**config.mk**
```make
export PLATFORM = ihp-sg13g2
export DESIGN_NAME = mem_sequencer_flat
export DESIGN_NICKNAME = d
export VERILOG_FILES = /design/src/rtl/mem_sequencer_if.sv /design/src/rtl/mem_sequencer.sv /design/src/flat_wrapper.sv
export SDC_FILE = /design/constraint.sdc
export NUM_CORES = 1
export LEC_CHECK = 0
export ABC_CLOCK_PERIOD_IN_PS = 2750
export BUFFER_PORTS_ARGS = -buffer_cell sg13g2_buf_2
export CORE_MARGIN = 24
export CORE_UTILIZATION = 35
export CTS_BUF_LIST = sg13g2_buf_4 sg13g2_buf_8
export DETAILED_ROUTE_END_ITERATION = 7
export RECOVER_POWER = 50
export SLEW_MARGIN = 20
export SYNTH_ARGS = -nofsm -noshare
export SYNTH_HDL_FRONTEND = slang
export SYNTH_SLANG_ARGS = --single-unit
```
**constraint.sdc**
```tcl
create_clock -name clk -period 2.75 [get_ports clk]
set_input_delay 0.4125 -clock clk [delete_from_list [all_inputs] [get_ports clk]]
set_output_delay 0.4125 -clock clk [all_outputs]
set_load 0.02 [all_outputs]
```
**src/rtl/mem_sequencer_if.sv**
```systemverilog
// mem_sequencer_if: groups the signals between the core, the sequencer and the
// unified memory.
//   master modport : the sequencer. It takes the core requests and memory
//                    responses, and drives the core results and memory requests.
//   slave modport  : the environment (core plus memory) seen from outside.
//   Core side   : inst_ce_i, inst_addr_i, inst_o, data_ce_i, data_we_i,
//                 data_addr_i, data_wdata_i, data_rdata_o, stall_o, err_o
//   Memory side : mem_req_o, mem_we_o, mem_addr_o, mem_wdata_o, mem_rdata_i,
//                 mem_ack_i
interface mem_sequencer_if #(
  parameter int unsigned ADDR_WIDTH = 32,
  parameter int unsigned DATA_WIDTH = 32
);
  logic                  inst_ce_i;
  logic [ADDR_WIDTH-1:0] inst_addr_i;
  logic [DATA_WIDTH-1:0] inst_o;
  logic                  data_ce_i;
  logic                  data_we_i;
  logic [ADDR_WIDTH-1:0] data_addr_i;
  logic [DATA_WIDTH-1:0] data_wdata_i;
  logic [DATA_WIDTH-1:0] data_rdata_o;
  logic                  stall_o;
  logic                  err_o;
  logic                  mem_req_o;
  logic                  mem_we_o;
  logic [ADDR_WIDTH-1:0] mem_addr_o;
  logic [DATA_WIDTH-1:0] mem_wdata_o;
  logic [DATA_WIDTH-1:0] mem_rdata_i;
  logic                  mem_ack_i;

  modport master (
    input  inst_ce_i, inst_addr_i, data_ce_i, data_we_i, data_addr_i,
           data_wdata_i, mem_rdata_i, mem_ack_i,
    output inst_o, data_rdata_o, stall_o, err_o, mem_req_o, mem_we_o,
           mem_addr_o, mem_wdata_o
  );

  modport slave (
    output inst_ce_i, inst_addr_i, data_ce_i, data_we_i, data_addr_i,
           data_wdata_i, mem_rdata_i, mem_ack_i,
    input  inst_o, data_rdata_o, stall_o, err_o, mem_req_o, mem_we_o,
           mem_addr_o, mem_wdata_o
  );
endinterface

```
**src/rtl/mem_sequencer.sv**
```systemverilog
// mem_sequencer: puts the single-cycle core's instruction fetch and its optional
// load/store onto one shared, variable-latency memory port. Accesses run one at
// a time, fetch first. The returned words are held in registers, and the core
// stalls until every access it requested has completed.
// Ports:
//   clk, rst : clock, asynchronous active-high reset
//   bus      : mem_sequencer_if.master (core inst_*/data_* side plus mem_* port)
// Parameters: ADDR_WIDTH, DATA_WIDTH, TIMEOUT (busy-cycle limit).
// Optional feature: define MEMSEQ_TIMEOUT_EN to abort a transaction that has
// had no ack after TIMEOUT busy cycles and to set the sticky err_o.
module mem_sequencer #(
  parameter int unsigned ADDR_WIDTH = 32,
  parameter int unsigned DATA_WIDTH = 32,
  parameter int unsigned TIMEOUT    = 16
) (
  input logic              clk,
  input logic              rst,
  mem_sequencer_if.master  bus
);

  typedef enum logic [1:0] {IDLE, I_BUSY, D_BUSY} state_e;

  // A zero limit would abort every transaction before it could complete.
  if (TIMEOUT < 1) begin : g_timeout_range
    $error("mem_sequencer: TIMEOUT must be at least 1");
  end

  state_e                state_q, state_d;
  logic                  req_q, req_d;
  logic                  we_q, we_d;
  logic [ADDR_WIDTH-1:0] addr_q, addr_d;
  logic [DATA_WIDTH-1:0] wdata_q, wdata_d;
  logic [DATA_WIDTH-1:0] inst_q, inst_d;
  logic [DATA_WIDTH-1:0] rdata_q, rdata_d;
  logic                  done_i_q, done_i_d;
  logic                  done_d_q, done_d_d;
  logic                  stall_c;
  logic                  fetch_elig_c;
  logic                  data_elig_c;

`ifdef MEMSEQ_TIMEOUT_EN
  localparam int unsigned CNT_W = (TIMEOUT > 1) ? $clog2(TIMEOUT) : 1;
  localparam logic [DATA_WIDTH-1:0] NOP_INST = DATA_WIDTH'(32'h0000_0013);
  logic             err_q, err_d;
  logic [CNT_W-1:0] cnt_q, cnt_d;
  logic             cnt_hit_c;

  assign cnt_hit_c = (cnt_q == CNT_W'(TIMEOUT - 1));
`endif

  // The core may advance only once each access it asked for is done.
  assign stall_c      = (bus.inst_ce_i & ~done_i_q) | (bus.data_ce_i & ~done_d_q);
  assign fetch_elig_c = bus.inst_ce_i & ~done_i_q;
  // The data access is decoded from inst_o, so it waits for this cycle's fetch.
  assign data_elig_c  = bus.data_ce_i & ~done_d_q & (done_i_q | ~bus.inst_ce_i);

  // Next-state and register updates.
  always_comb begin
    state_d  = state_q;
    req_d    = req_q;
    we_d     = we_q;
    addr_d   = addr_q;
    wdata_d  = wdata_q;
    inst_d   = inst_q;
    rdata_d  = rdata_q;
    // The done flags clear when the core advances; a completion below overrides this.
    done_i_d = stall_c ? done_i_q : 1'b0;
    done_d_d = stall_c ? done_d_q : 1'b0;
`ifdef MEMSEQ_TIMEOUT_EN
    err_d    = err_q;
    cnt_d    = cnt_q;
`endif
    case (state_q)
      IDLE: begin
        if (fetch_elig_c) begin
          state_d = I_BUSY;
          req_d   = 1'b1;
          we_d    = 1'b0;
          addr_d  = bus.inst_addr_i;
`ifdef MEMSEQ_TIMEOUT_EN
          cnt_d   = '0;
`endif
        end else if (data_elig_c) begin
          state_d = D_BUSY;
          req_d   = 1'b1;
          we_d    = bus.data_we_i;
          addr_d  = bus.data_addr_i;
          wdata_d = bus.data_wdata_i;
`ifdef MEMSEQ_TIMEOUT_EN
          cnt_d   = '0;
`endif
        end
      end
      I_BUSY: begin
        if (bus.mem_ack_i) begin
          state_d  = IDLE;
          inst_d   = bus.mem_rdata_i;
          done_i_d = 1'b1;
          req_d    = 1'b0;
        end
`ifdef MEMSEQ_TIMEOUT_EN
        else if (cnt_hit_c) begin
          // Abort: give the core a NOP so it can keep going.
          state_d  = IDLE;
          inst_d   = NOP_INST;
          done_i_d = 1'b1;
          req_d    = 1'b0;
          err_d    = 1'b1;
        end else begin
          cnt_d = cnt_q + CNT_W'(1);
        end
`endif
      end
      D_BUSY: begin
        if (bus.mem_ack_i) begin
          state_d  = IDLE;
          if (!we_q) rdata_d = bus.mem_rdata_i;
          done_d_d = 1'b1;
          req_d    = 1'b0;
          we_d     = 1'b0;
        end
`ifdef MEMSEQ_TIMEOUT_EN
        else if (cnt_hit_c) begin
          state_d  = IDLE;
          if (!we_q) rdata_d = '0;
          done_d_d = 1'b1;
          req_d    = 1'b0;
          we_d     = 1'b0;
          err_d    = 1'b1;
        end else begin
          cnt_d = cnt_q + CNT_W'(1);
        end
`endif
      end
      default: state_d = IDLE;
    endcase
  end

  // State and output registers.
  always_ff @(posedge clk or posedge rst) begin
    if (rst) begin
      state_q  <= IDLE;
      req_q    <= 1'b0;
      we_q     <= 1'b0;
      addr_q   <= '0;
      wdata_q  <= '0;
      inst_q   <= '0;
      rdata_q  <= '0;
      done_i_q <= 1'b0;
      done_d_q <= 1'b0;
`ifdef MEMSEQ_TIMEOUT_EN
      err_q    <= 1'b0;
      cnt_q    <= '0;
`endif
    end else begin
      state_q  <= state_d;
      req_q    <= req_d;
      we_q     <= we_d;
      addr_q   <= addr_d;
      wdata_q  <= wdata_d;
      inst_q   <= inst_d;
      rdata_q  <= rdata_d;
      done_i_q <= done_i_d;
      done_d_q <= done_d_d;
`ifdef MEMSEQ_TIMEOUT_EN
      err_q    <= err_d;
      cnt_q    <= cnt_d;
`endif
    end
  end

  assign bus.inst_o       = inst_q;
  assign bus.data_rdata_o = rdata_q;
  assign bus.stall_o      = stall_c;
  assign bus.mem_req_o    = req_q;
  assign bus.mem_we_o     = we_q;
  assign bus.mem_addr_o   = addr_q;
  assign bus.mem_wdata_o  = wdata_q;
`ifdef MEMSEQ_TIMEOUT_EN
  assign bus.err_o        = err_q;
`else
  assign bus.err_o        = 1'b0;
`endif

endmodule

```
**src/flat_wrapper.sv**
```systemverilog
// flat-port wrapper written by rule: the top's interface ports become plain ports
module mem_sequencer_flat 
#(
  parameter int unsigned ADDR_WIDTH = 32,
  parameter int unsigned DATA_WIDTH = 32,
  parameter int unsigned TIMEOUT    = 16
)
  (clk, rst, bus_inst_ce_i, bus_inst_addr_i, bus_data_ce_i, bus_data_we_i, bus_data_addr_i, bus_data_wdata_i, bus_mem_rdata_i, bus_mem_ack_i, bus_inst_o, bus_data_rdata_o, bus_stall_o, bus_err_o, bus_mem_req_o, bus_mem_we_o, bus_mem_addr_o, bus_mem_wdata_o);
  mem_sequencer_if #(.ADDR_WIDTH(ADDR_WIDTH), .DATA_WIDTH(DATA_WIDTH)) bus_i ();
  input logic clk;
  input logic rst;
  input wire logic [$bits(bus_i.inst_ce_i)-1:0] bus_inst_ce_i;
  input wire logic [$bits(bus_i.inst_addr_i)-1:0] bus_inst_addr_i;
  input wire logic [$bits(bus_i.data_ce_i)-1:0] bus_data_ce_i;
  input wire logic [$bits(bus_i.data_we_i)-1:0] bus_data_we_i;
  input wire logic [$bits(bus_i.data_addr_i)-1:0] bus_data_addr_i;
  input wire logic [$bits(bus_i.data_wdata_i)-1:0] bus_data_wdata_i;
  input wire logic [$bits(bus_i.mem_rdata_i)-1:0] bus_mem_rdata_i;
  input wire logic [$bits(bus_i.mem_ack_i)-1:0] bus_mem_ack_i;
  output wire logic [$bits(bus_i.inst_o)-1:0] bus_inst_o;
  output wire logic [$bits(bus_i.data_rdata_o)-1:0] bus_data_rdata_o;
  output wire logic [$bits(bus_i.stall_o)-1:0] bus_stall_o;
  output wire logic [$bits(bus_i.err_o)-1:0] bus_err_o;
  output wire logic [$bits(bus_i.mem_req_o)-1:0] bus_mem_req_o;
  output wire logic [$bits(bus_i.mem_we_o)-1:0] bus_mem_we_o;
  output wire logic [$bits(bus_i.mem_addr_o)-1:0] bus_mem_addr_o;
  output wire logic [$bits(bus_i.mem_wdata_o)-1:0] bus_mem_wdata_o;
  assign bus_i.inst_ce_i = bus_inst_ce_i;
  assign bus_i.inst_addr_i = bus_inst_addr_i;
  assign bus_i.data_ce_i = bus_data_ce_i;
  assign bus_i.data_we_i = bus_data_we_i;
  assign bus_i.data_addr_i = bus_data_addr_i;
  assign bus_i.data_wdata_i = bus_data_wdata_i;
  assign bus_i.mem_rdata_i = bus_mem_rdata_i;
  assign bus_i.mem_ack_i = bus_mem_ack_i;
  assign bus_inst_o = bus_i.inst_o;
  assign bus_data_rdata_o = bus_i.data_rdata_o;
  assign bus_stall_o = bus_i.stall_o;
  assign bus_err_o = bus_i.err_o;
  assign bus_mem_req_o = bus_i.mem_req_o;
  assign bus_mem_we_o = bus_i.mem_we_o;
  assign bus_mem_addr_o = bus_i.mem_addr_o;
  assign bus_mem_wdata_o = bus_i.mem_wdata_o;
  mem_sequencer #(.ADDR_WIDTH(ADDR_WIDTH), .DATA_WIDTH(DATA_WIDTH), .TIMEOUT(TIMEOUT)) u_core (.clk(clk), .rst(rst), .bus(bus_i));
endmodule
```
### After elaboration in Yosys (flattened, before gate mapping)

Index checks and enable logic that the tools add are counted.

* $add $sub $neg: 0
* $mul: 0
* divide/modulo/power cells: 0
* $lt $le $gt $ge: 0
* equality and inequality tests: 5
* shift operators: 0
* mux-type cells: 19
* bitwise gates (word level): 10
* reduce and logical (&&, ||, !) cells: 12

Operators with widths (count)
* $mux W32: 2
* $reduce_and A3 Y1: 4
* $mux W1: 11
* $mux W2: 3
* $reduce_and A2 Y1: 3
* $reduce_bool A2 Y1: 3
* $not A1 Y1: 5
* $pmux W1 S2: 2
* $pmux W2 S2: 1
* $and A1 B1 Y1: 3
* $ne A3 B1 Y1 const B: 1
* $eq A2 B1 Y1 const B: 1
* $eq A2 B2 Y1 const B: 1
* $logic_not A2 Y1: 1
* $ne A2 B1 Y1 const B: 1
* $ne A2 B2 Y1 const B: 1
* $or A1 B1 Y1: 2
* $reduce_or A2 Y1: 1

* flip-flop bits (word level): 134
* bits in latches: 0
* memory bits (writable): 0
* bits in read-only memories: 0
* input port bits: 134
* output and inout port bits: 132
* logic and storage cells: 55
* memories kept: 0

### Logic depth before layout (Yosys ltp)

Gate-level depths: netlist of the first run.

* depth in word-level cells: 6
* depth in mapped cells: 6
* depth with buffers taken out: 3

### Least setup slack after synthesis of the first run

No wires, ideal clock.

* kind: input to output
* from: input bus_inst_ce_i
* to: output bus_stall_o
* arrival: 0.887 ns
* required time: 2.338 ns
* setup slack: 1.450 ns
* stages on the path: 4
* buffers on the path: 2
* cells stage by stage: nor2b_2 buf_4 buf_2 or2_1

* cells in the longest elaborated chain, start to end: 2

Ends and longest elaborated chain
* start: declaration: RTL line flat_wrapper.sv:12 `input wire logic [$bits(bus_i.inst_ce_i)-1:0] bus_inst_ce_i;`
* $and A1 B1 Y1: RTL line mem_sequencer.sv:52 `assign stall_c = (bus.inst_ce_i & ~done_i_q) | (bus.data_ce_i & ~done_d_q);`
* $or A1 B1 Y1: RTL line mem_sequencer.sv:52
* end: declaration: RTL line flat_wrapper.sv:22 `output wire logic [$bits(bus_i.stall_o)-1:0] bus_stall_o;`

No other way between the ends.

### Final worst setup path of the first run

* from: input bus_inst_ce_i
* to: register u_core.addr_q[0], in the netlist u_core.bus.mem_addr_o[0]

* cells in the longest elaborated chain, start to end: 5
* elaborated cells between the ends (all ways): 7
* those cells by class: 1 x mux; 4 x bitwise; 2 x reduce/logical

Ends and longest elaborated chain
* $not A1 Y1: RTL line mem_sequencer.sv:55 `assign data_elig_c = bus.data_ce_i & ~done_d_q & (done_i_q | ~bus.inst_ce_i);`
* $or A1 B1 Y1: RTL line mem_sequencer.sv:55
* $and A1 B1 Y1: RTL line mem_sequencer.sv:55
* $reduce_bool A2 Y1 (no line)
* $reduce_and A2 Y1 (no line)
* end signal: assignment: RTL line mem_sequencer.sv:159 `addr_q <= addr_d;`
* end: declaration: RTL line mem_sequencer.sv:31 `logic [ADDR_WIDTH-1:0] addr_q, addr_d;`

Parallel ways exist; a longest one is shown, timed or not.
A chain may end at the register's enable or synchronous reset.

==> results of run 1 <==
==> cells in the mapped netlist, drive strengths merged, types with 2 or more instances <==
library cell  number  area (um2)
mux2             162        2945
dfrbpq           134        6564
buf               20       366.5
o21ai              4       36.29
inv                3       16.33
nand2              3       21.77
nor2               3       25.40
nand2b             2       18.14
nand3b             2       25.40
nor2b              2       25.40
==> worst register-to-register path, stage by stage, from the launching register on <==
cell	delay (ps)
dfrbpq_1	180
nor2b_1	210
buf_1	240
buf_1	190
buf_1	230
mux2_1	210
mux2_1	110
==> power groups by stage <==
stage | Clock, mW | Combinational [mW] | Sequential (mW)
CTS | 1.96 | 2.69 | 4.34
global route | 2.05 | 2.70 | 4.40
global placement | 0 | 2.67 | 4.33
finish | 1.93 | 2.51 | 4.31
detailed placement | 0 | 2.69 | 4.34
floorplan | 0 | 1.22 | 4.81
==> metrics by stage <==
stage / cell area [um2] / util (%) / setup slack (ps) / hold WS (ps) / total power, mW
after CTS: 13670 / 48.38 / 1292 / 287.4 / 8.989
after floorplan: 10110 / - / 958.9 / 283.2 / 6.028
final: 13500 / 47.75 / 1239 / 293.5 / 8.759
after global routing: 13500 / 47.75 / 1160 / 274.7 / 9.141
after detailed placement: 12480 / 44.17 / 1010 / 292.0 / 7.035
after global placement: 12480 / 44.17 / 1056 / 291.2 / 6.997
==> metal layers <==
metal	track usage [%]	routed length, um	part of all wire (%)	vias to the layer above
Metal1	-	-	-	2007
Metal2	15.10	12050	49	1812
Metal3	12.40	12380	51	8
Metal4	0	46	0.19	0
Metal5	0	0	0	-
==> worst max-delay path by stage <==
stage	startpoint	to	slack [ps]
finish	bus_inst_ce_i	u_core.bus.mem_addr_o[0]	1240
global route	u_core.done_i_q	u_core.bus.mem_addr_o[22]	1160
CTS	u_core.state_q[0]	u_core.bus.mem_wdata_o[5]	1290
detailed placement	bus_inst_ce_i	u_core.bus.mem_addr_o[29]	1010
global placement	bus_inst_ce_i	u_core.bus.mem_addr_o[29]	1060
floorplan	rst	u_core.bus.data_rdata_o[0]	960
==> area by class of cell <==
cell class | count | share of cell area [%]
Sequential cell | 134 | 48.64
Tie cell | 1 | 0.05378
Clock inverter | 6 | 0.2420
Clock buffer | 49 | 8.564
Multi-Input combinational cell | 183 | 23.33
Timing Repair Buffer | 311 | 19.05
Inverter | 3 | 0.1210
==> kinds of logic after synthesis <==
family	count (synthesis)	synth area share [%]
xor+xnor	1	0.1436
buf+inv	23	3.788
compound gates	4	0.3591
other cells	1	0.07181
mux	162	29.14
flops	134	64.96
simple gates	16	1.544
==> flip-flops by register name, indices dropped and copies added, names as in the netlist <==
signal                   cells
u_core.done_d_q              1
u_core.bus.data_rdata_o     32
u_core.bus.inst_o           32
u_core.bus.mem_req_o         1
u_core.done_i_q              1
u_core.state_q               2
u_core.bus.mem_wdata_o      32
u_core.bus.mem_we_o          1
u_core.bus.mem_addr_o       32
==> summary.txt, run 1 <==
Setup Crit Path Kind -> in -> reg
First-pass DRT Iterations -> 4
peak supply drop -> 0.005619 V
Placed Cells incl. Taps -> 632
leakage -> 1025 nW
Setup crit start kind -> input pin
reg2reg setup slack -> 1260 ps
Clock Latency Late Sink -> 300 ps
Seq pwr share -> 49.2%
All-Layer GR Usage -> 6.820%
reg2reg path depth -> 6
1st-iter DRT viols -> 115
fill count -> 1619
status -> finished with violations
Crit-path slowest cell -> buf_1
Combinational Power Share -> 28.7%
Hold Crit Class -> reg -> reg
core area -> 28260 um2
violated checks -> fanout limit
Crit. path cell count -> 7
CP max FO -> 8
Chip Height -> 217.9 um
Synth Area per Inst -> 29.64 um2
Clock transition at path regs -> 20 ps
most frequent cells in the layout -> 173 x buf_2, 159 x mux2_1, 138 x buf_1
CP max stage delay -> 240 ps
global-route wire length before repair -> 35.76 mm
Synth Instances -> 341
Clk pwr share -> 22.1%
vias in the first global route -> 4533
Setup violations, final -> 0
Post-Syn Nets -> 475
max-fanout violation count -> 1
Area Overhead vs Synth -> 33.54%
multi-input logic area -> 3148 um2
CP Cell Sequence -> buf_2, nor2b_1, buf_1, buf_1, buf_1, mux2_1, mux2_1
Worst Tran Pin Value -> 432.5 ps
global route overflow -> 0
Hold Path Cell Cnt -> 2
final WL -> 24.48 mm
Worst Path Arrival -> 1690 ps
crit-path leading delay family -> buffers and inverters
tap cells -> 0
setup TNS -> 0 ps
Cell Count, Final, Fillers Out -> 687
Hold Fails Final Rpt -> 0
max frequency -> 661.7 MHz
Worst Path Buf+Inv -> 4
most common cell after layout, fill and taps aside -> buf_2
P per Cell Area -> 649.0 nW/um2
Final Cycle Share -> 54.95%
Post-CTS Setup Bufs -> 0
Top FF cell, synth -> dfrbpq_1
routed vias -> 3827
DP HPWL -> 20.29 mm
Clock Skew -> 4.364 ps
Post-DRT Antenna Nets -> 0
Req. time, crit path -> 2930 ps
P_sw -> 2.243 mW
clk buf depth -> 3
Starting Density -> 35.76%
cts hold-fix bufs -> 0
root buf cell -> buf_8
maxcap violations -> 0
crit path time final -> 1511 ps
clk sinks -> 134
CTS tree -> done
fraction of layout instances using a drive strength above 1 -> 33.04%
post-synthesis register bit count -> 134
Die Footprint -> 47490 um2
synth warn -> 1
WL/cell -> 35.63 um
RSZ-0062 raised after global routing -> no
DRC Markers -> 0
FF/Latch Area -> 6565 um2
Rel. slew slack -> 82.75%
Reg2Reg Launch Point -> u_core.done_i_q
WHS Endpoint -> u_core.bus.mem_req_o
RD Place Congestion -> 0.6135
Netlist cell types -> 22
hold wc startpoint -> u_core.bus.mem_req_o
DR vias/cell -> 5.571
CP dominant cell by count -> buf_1
Rows -> 44
mapped cell area -> 10110 um2
Seq/Total Area, Yosys -> 64.96%
fin. max-slew vios -> 0
n_diodes -> 0
# port buffers -> 264
final net count -> 817
CTS Buf Count -> 49
CP endpoint kind -> flop
largest net degree at the start of global routing -> 17
number of antenna violations at the first check in global routing -> 0
Net Sw Frac -> 25.61%
CTS H-tree depth -> 5
post_cts resized -> 0
io pins -> 266
reg2reg end -> u_core.bus.mem_addr_o[0]
Pint -> 6.515 mW
die width -> 217.9 um
Power figures use the tool's default switching activity.
==> run 2: changes to the inputs <==
--- a/config.mk
+++ b/config.mk
@@ -5,7 +5,8 @@
 export SDC_FILE = /design/constraint.sdc
 export NUM_CORES = 1
 export LEC_CHECK = 0
-export ABC_CLOCK_PERIOD_IN_PS = 2750
+export ABC_AREA = 1
+export ABC_CLOCK_PERIOD_IN_PS = 1600
 export BUFFER_PORTS_ARGS = -buffer_cell sg13g2_buf_2
 export CORE_MARGIN = 24
 export CORE_UTILIZATION = 35
==> constraint.sdc (replaced) <==
create_clock -name clk -period 1.6 [get_ports clk]
set_input_delay 0.24 -clock clk [delete_from_list [all_inputs] [get_ports clk]]
set_output_delay 0.24 -clock clk [all_outputs]
set_load 0.02 [all_outputs]
==> run 2 against run 1 <==
  * The flow still finishes with violations (fanout limit)
  * Area after synthesis rose by 6.8%
  * Hold slack got worse by 180 ps
  * Routed wire length rose by 17%
  * Clock skew rose by 1.6 ps
  * Clock power rose by 72%
  * First-iteration DRC count rose by 95%
  * Power rose by 66%
  * Cell count rose by 53%
  * Critical path depth rose by 2
  * Non-clock buffer count rose by 32
  * Combinational power rose by 63%
  * Critical path type is now reg -> reg
==> summary.txt, run 2 <==
post_cts resized -> 0 (unchanged)
global-route wire length before repair -> 42.69 mm (+19%)
most frequent cells in the layout -> 395 x nand2_1, 208 x buf_2, 135 x buf_1
Power Total -> 14.56 mW (+66%)
Hold Crit Class -> in -> reg
final net count -> 1181 (+45%)
vias in the first global route -> 5984 (+32%)
most common cell after layout, fill and taps aside -> nand2_1
largest net degree at the start of global routing -> 17 (unchanged)
max frequency -> 829.6 MHz
CTS Buf Count -> 49 (unchanged)
commonest cells in the netlist -> 395 x nand2_1, 134 x dfrbpq_1, 40 x inv_1
clk sinks -> 134 (unchanged)
Post-Syn Nets -> 828 (+74%)
Cell Count, Final, Fillers Out -> 1051 (+53%)
Setup Crit Path Kind -> reg -> reg
CTS tree -> done
All-Layer GR Usage -> 7.588% (+0.77 points)
pre-CTS setup slack -> 306.8 ps (-703.3 ps)
CP max FO -> 8 (unchanged)
CP max stage delay -> 200 ps (-40 ps)
Die Footprint -> 49980 um2 (+5.2%)
leading area contributor after synthesis -> dfrbpq_1
cts hold-fix bufs -> 0 (unchanged)
Chip Height -> 223.6 um (+2.6%)
leakage -> 1039 nW (+1.3%)
DRC Markers -> 0 (unchanged)
CP endpoint kind -> flop
core area -> 29800 um2 (+5.5%)
Synth Instances -> 694 (+100%)
First-pass DRT Iterations -> 5 (+1)
fraction of layout instances using a drive strength above 1 -> 25.12% (-7.9 points)
RD Place Congestion -> 0.6028 (-1.7%)
max-fanout violation count -> 1 (unchanged)
io pins -> 266 (unchanged)
Seq/Total Area, Yosys -> 60.85% (-4.1 points)
Clock Skew -> 5.922 ps (+1.558 ps)
global route overflow -> 0 (unchanged)
CTS H-tree depth -> 5 (unchanged)
Post-DRT Antenna Nets -> 0 (unchanged)
P_sw -> 4.224 mW (+88%)
Net Sw Frac -> 29.01% (+3.4 points)
P per Cell Area -> 1006 nW/um2 (+55%)
setup TNS -> 0 ps (unchanged)
fin. max-slew vios -> 0 (unchanged)
Area contributors post-synth -> dfrbpq_1 61%, nand2_1 27%, nand3_1 2.9%
tap cells -> 0 (unchanged)
CP dominant cell by count -> nand2_1
slack of the critical path -> 394.5 ps (-844.2 ps)
root buf cell -> buf_8
most common cell in the netlist -> nand2_1
Clock Latency Late Sink -> 300 ps (about the same)
Synth top area share -> 60.85% (-4.1 points)
Netlist cell types -> 16 (-27%)
Pint -> 10.34 mW (+59%)
n_diodes -> 0 (unchanged)
Combinational Power Share -> 28.0% (-0.7 points)
maxcap violations -> 0 (unchanged)
mapped cell area -> 10790 um2 (+6.8%)
synth warn -> 1 (unchanged)
clk buf depth -> 3 (unchanged)
Area Overhead vs Synth -> 34.14%
RSZ-0062 raised after global routing -> no
Rows -> 45 (+2.3%)
DP Area -> 13420 um2 (+7.5%)
peak supply drop -> 0.03080 V (+450%)
Setup violations, final -> 0 (unchanged)
Seq pwr share -> 49.2% (about the same)
Placed Cells incl. Taps -> 996 (+58%)
post-synthesis register bit count -> 134 (unchanged)
crit path time final -> 1205 ps
WL/cell -> 27.35 um (-23%)
CP Cell Sequence -> inv_1, nand2_1, buf_1, buf_1, buf_1, nand2_1, nand2_1, nand2_1, nand2_1
1st-iter DRT viols -> 224 (+95%)
final WL -> 28.75 mm (+17%)
Worst Path Arrival -> 1380 ps (-310 ps)
violated checks -> fanout limit
Clk pwr share -> 22.8% (+0.7 points)
number of antenna violations at the first check in global routing -> 0 (unchanged)
Setup crit start kind -> flop
fill count -> 1812 (+12%)
Crit-path slowest cell -> nand2_1
DR vias/cell -> 5.089 (-8.6%)
Hold Fails Final Rpt -> 0 (unchanged)
design area -> 14470 um2 (+7.2%)
Req. time, crit path -> 1770 ps (-1160 ps)
status -> finished with violations
Synth Area per Inst -> 15.55 um2 (-48%)
die width -> 223.6 um (+2.6%)
Rel. slew slack -> 89.03% (+6.3 points)
# port buffers -> 264 (unchanged)
Starting Density -> 36.20% (+0.44 points)
Worst Tran Pin Value -> 275.2 ps (-157.4 ps)
Post-CTS Setup Bufs -> 0 (unchanged)
Top FF cell, synth -> dfrbpq_1
Final Cycle Share -> 75.34%
Clock transition at path regs -> 20 ps (about the same)
routed vias -> 5349 (+40%)
DP HPWL -> 23.81 mm (+17%)
-- run 2: cell count changes in the layout (fill, tap and decap cells not counted), moves of 31 or more --
cell / change
nand3_1: +34
o21ai_1: +31
nand2_1: +392
inv_1: +37
mux2_1: -159
buf_2: +35
-- run 2: area by class of cell --
class                           instances  area, um2  share of cell area (%)
Clock inverter                          6      32.66                  0.2257
Inverter                               41      225.0                   1.555
Clock buffer                           49       1156                   7.986
Tie cell                                1      7.258                 0.05015
Sequential cell                       134       6565                   45.36
Timing Repair Buffer                  343       2867                   19.81
Multi-Input combinational cell        477       3620                   25.01
-- run 2: cell families (layout without fill, tap and decap cells) --
kind of cell,Yosys count,after routing,synth area share [%]
and+or+nand+nor,439,439,30.31
DFF,134,134,60.85
buffers and inverters,82,439,5.533
AOI/OAI and AO/OA,38,38,3.246
other,1,1,0.06727
-- run 2: stage by stage --
step | util (%) | hold slack [ps]
final | 48.56 | 114.6
after detailed placement | 45.02 | 278.1
after global routing | 48.56 | 89.49
after floorplan | - | 290.6
after global placement | 45.02 | 275.3
after CTS | 49.00 | 95.17
-- run 2: worst max-delay path, delay by kind of cell (launching register included) --
| kind | cells | cell delay, ps |
|---|---|---|
| buffers and inverters | 4 | 480 |
| AND/OR/NAND/NOR | 5 | 410 |
| flip-flops | 1 | 180 |
-- run 2: final timing paths --
path / startpoint / depth (start not counted) / endpoint / slack [ps]
min: bus_data_wdata_i[26] / 3 / u_core.bus.mem_wdata_o[26] / 110
max reg2reg: u_core.done_i_q / 9 / u_core.bus.mem_addr_o[14] / 390
min in group asynchronous: rst / 3 / u_core.state_q[1] / 490
max in group asynchronous: rst / 5 / u_core.bus.data_rdata_o[25] / 520
min reg2reg: u_core.bus.mem_wdata_o[10] / 2 / u_core.bus.mem_wdata_o[10] / 280
max: u_core.done_i_q / 9 / u_core.bus.mem_addr_o[14] / 390
-- run 2: power groups by stage --
| stage | sequential, mW | combinational, mW | clock (mW) |
|---|---|---|---|
| after floorplan | 7.94 | 1.55 | 0 |
| after global placement | 7.19 | 4.24 | 0 |
| final | 7.17 | 4.08 | 3.31 |
| after detailed placement | 7.20 | 4.30 | 0 |
| after global routing | 7.30 | 4.53 | 3.53 |
| after CTS | 7.19 | 4.29 | 3.36 |
-- run 2: per-layer routing --
layer	track usage, %	vias to the layer above	wire [um]
Metal1	-	2938	-
Metal3	14.64	20	15430
Metal5	0	-	0
Metal2	15.72	2391	13240
Metal4	0	0	71
==> run 3: changes to the inputs <==
--- a/config.mk
+++ b/config.mk
@@ -5,8 +5,8 @@
 export SDC_FILE = /design/constraint.sdc
 export NUM_CORES = 1
 export LEC_CHECK = 0
-export ABC_AREA = 1
-export ABC_CLOCK_PERIOD_IN_PS = 1600
+export ABC_AREA = 0
+export ABC_CLOCK_PERIOD_IN_PS = 1050
 export BUFFER_PORTS_ARGS = -buffer_cell sg13g2_buf_2
 export CORE_MARGIN = 24
 export CORE_UTILIZATION = 35
==> constraint.sdc (replaced) <==
create_clock -name clk -period 1.05 [get_ports clk]
set_input_delay 0.1575 -clock clk [delete_from_list [all_inputs] [get_ports clk]]
set_output_delay 0.1575 -clock clk [all_outputs]
set_load 0.02 [all_outputs]
==> run 3 against run 2 <==
  * Via count fell by 26%
  * Count of clock-buffer cells in the layout stayed put
  * Clock power grew 53%
  * Critical path depth is 3 lower
  * Routed wire length is 12% lower
  * Worst setup slack got worse by 400 ps
  * Die area fell by 5.0%
  * Power rose by 65%
  * Sequential cell count stayed put
  * First-iteration DRC count is 48% lower
  * Global-route usage shrank 0.59 points
  * Combinational power up 85%
  * The flow finishes with violations (fanout limit, setup timing)
==> summary.txt, run 3 (synthesized netlist as in run 1, its figures left out) <==
Rel. slew slack -> 90.31% (+1.3 points)
reg2reg end -> u_core.bus.mem_addr_o[27]
Clock Latency Late Sink -> 300 ps (about the same)
Seq pwr share -> 47.4% (-1.8 points)
most common cell after layout, fill and taps aside -> buf_2
Worst Tran Pin Value -> 243.1 ps (-32.07 ps)
root buf cell -> buf_8
routed vias -> 3975 (-26%)
DR vias/cell -> 5.575 (+9.5%)
Setup Crit Path Kind -> reg -> reg
Hold Fails Final Rpt -> 0 (unchanged)
Setup crit start kind -> flop
post-layout util -> 50.28% (+1.7 points)
final net count -> 843 (-29%)
Chip Height -> 217.9 um (-2.5%)
max-fanout violation count -> 1 (unchanged)
Clock Skew -> 3.774 ps (-2.148 ps)
Clock transition at path regs -> 30 ps (about the same)
status -> finished with violations
Starting Density -> 35.76% (-0.44 points)
hold wc startpoint -> bus_data_wdata_i[6]
tap cells -> 0 (unchanged)
DRC Markers -> 0 (unchanged)
WL/cell -> 35.59 um (+30%)
worst setup path start -> u_core.done_i_q
CTS tree -> done
maxcap violations -> 0 (unchanged)
peak supply drop -> 0.01773 V (-42%)
Metal2 GRT Util -> 16.28% (+0.56 points)
Pint -> 17.91 mW (+73%)
P per Cell Area -> 1686 nW/um2 (+68%)
All-Layer GR Usage -> 6.997% (-0.59 points)
Reg2Reg Launch Point -> u_core.done_i_q
Area Overhead vs Synth -> 40.59%
n_diodes -> 0 (unchanged)
Placed Cells incl. Taps -> 648 (-35%)
Metal3 Use GR -> 12.11% (-2.5 points)
most frequent cells in the layout -> 272 x buf_2, 159 x mux2_1, 133 x dfrbpq_1
Clk pwr share -> 21.1% (-1.7 points)
Rows -> 44 (-2.2%)
multi-input logic area -> 3152 um2 (-13%)
Power Total -> 23.96 mW (+65%)
Metal3 wire length -> 12.29 mm (-20%)
core area -> 28260 um2 (-5.2%)
CTS Buf Count -> 49 (unchanged)
gr busiest metal -> Metal2
reg2reg setup slack -> -7 ps (-400 ps)
FF/Latch Area -> 6566 um2 (about the same)
Die Footprint -> 47490 um2 (-5.0%)
leakage -> 1006 nW (-3.2%)
RSZ-0062 raised after global routing -> yes
P_sw -> 6.050 mW (+43%)
CP endpoint kind -> flop
global-route wire length before repair -> 36.47 mm (-15%)
clk buf depth -> 3 (unchanged)
reg2reg path depth -> 6 (-3)
# port buffers -> 264 (unchanged)
Combinational Power Share -> 31.5% (+3.5 points)
Worst Path Arrival -> 1230 ps (-150 ps)
Cell Count, Final, Fillers Out -> 713 (-32%)
DP Area -> 12840 um2 (-4.3%)
number of antenna violations at the first check in global routing -> 0 (unchanged)
Setup violations, final -> 1 (+1)
global route overflow -> 0 (unchanged)
io pins -> 266 (unchanged)
Metal4 Use GR -> 0% (unchanged)
1st-iter DRT viols -> 116 (-48%)
slack of the critical path -> -7.036 ps (-401.6 ps)
DP HPWL -> 20.68 mm (-13%)
design area -> 14210 um2 (-1.8%)
max frequency -> 946.0 MHz (+14%)
Hold Path Cell Cnt -> 2 (-1)
Final Cycle Share -> 100.7% (+25 points)
cts hold-fix bufs -> 0 (unchanged)
Net Sw Frac -> 25.25% (-3.8 points)
die width -> 217.9 um (-2.5%)
Post-DRT Antenna Nets -> 0 (unchanged)
Hold Crit Class -> in -> reg
CP max FO -> 6 (-2)
RD Place Congestion -> 0.6210 (+3.0%)
fraction of layout instances using a drive strength above 1 -> 48.53% (+23 points)
fill count -> 1540 (-15%)
clk sinks -> 134 (unchanged)
crit path time final -> 1057 ps (-148.4 ps)
vias in the first global route -> 4533 (-24%)
CTS H-tree depth -> 5 (unchanged)
First-pass DRT Iterations -> 4 (-1)
final WL -> 25.38 mm (-12%)
WHS Endpoint -> u_core.bus.mem_wdata_o[6]
Req. time, crit path -> 1230 ps (-540 ps)
largest net degree at the start of global routing -> 17 (unchanged)
violated checks -> fanout limit, setup timing
routed length on Metal4 -> 134 um (+89%)
setup TNS -> -7.036 ps (-7.036 ps)
fin. max-slew vios -> 0 (unchanged)
Metal2 Routed Length -> 12.95 mm (-2.2%)
==> run 3: changes by cell type in the layout (fill, tap and decap cells not counted), sizes merged, moves of 2 or more <==
cell    before  now
nand2      397    3
mux2         0  162
inv         47    9
nand3       35    1
o21ai       35    4
buf        392  386
a21oi        3    0
nor2         6    3
nand2b       0    2
nand3b       0    2
==> run 3: metrics by stage <==
stage               setup WS [ps]  hold slack [ps]
floorplan                   102.0            238.9
global placement           -5.685            296.5
detailed placement         -49.33            304.2
CTS                        -37.56            24.33
global route               -56.22            26.89
finish                     -7.036            53.58
==> run 3: final cells by class <==
| cell class | instances | share of cell area, % |
|---|---|---|
| flip-flops and latches | 134 | 46.21 |
| repair buffers | 337 | 23.07 |
| multi-input cells | 183 | 22.18 |
| clock buffers | 49 | 8.134 |
| clock inverters | 6 | 0.2299 |
| inverters | 3 | 0.1149 |
| tie cells | 1 | 0.05108 |
==> run 3: worst max-delay path by stage <==
stage | cells past startpoint | to
after floorplan | 1 | u_core.bus.data_rdata_o[0]
final | 6 | u_core.bus.mem_addr_o[27]
after detailed placement | 5 | u_core.bus.mem_addr_o[7]
after CTS | 5 | bus_stall_o
after global placement | 5 | u_core.bus.mem_addr_o[7]
after global routing | 5 | bus_stall_o
==> run 3: what timing repair did <==
| item | 4_1_cts | 5_1_grt |
|---|---|---|
| gates cloned | 0 | 0 |
| hold endpoints to repair | 0 | 0 |
| gates resized for setup | 5 | 9 |
| setup buffers | 2 | 8 |
| endpoints found under the setup margin | 1 | 34 |
| pin swaps | 0 | 2 |
==> run 3: layer usage <==
layer | vias up | share of wire, %
Metal1 | 2071 | -
Metal2 | 1883 | 51
Metal3 | 21 | 48
Metal4 | 0 | 0.53
Metal5 | - | 0
==> run 3: critical path: stages (launching register included) <==
cell,delay [ps]
dfrbpq_2,190
nor2b_2,80
buf_8,100
buf_2,140
buf_4,140
mux2_1,170
mux2_1,120
==> run 3: power groups by stage <==
stage          clock network (mW)  logic (mW)  registers [mW]
5_1_grt                      5.36        8.01            11.6
4_1_cts                      5.13        7.44            11.4
2_1_floorplan                   0        3.18            12.6
3_5_place_dp                    0        7.37            11.4
6_report                     5.06        7.56            11.3
3_3_place_gp                    0        7.26            11.4
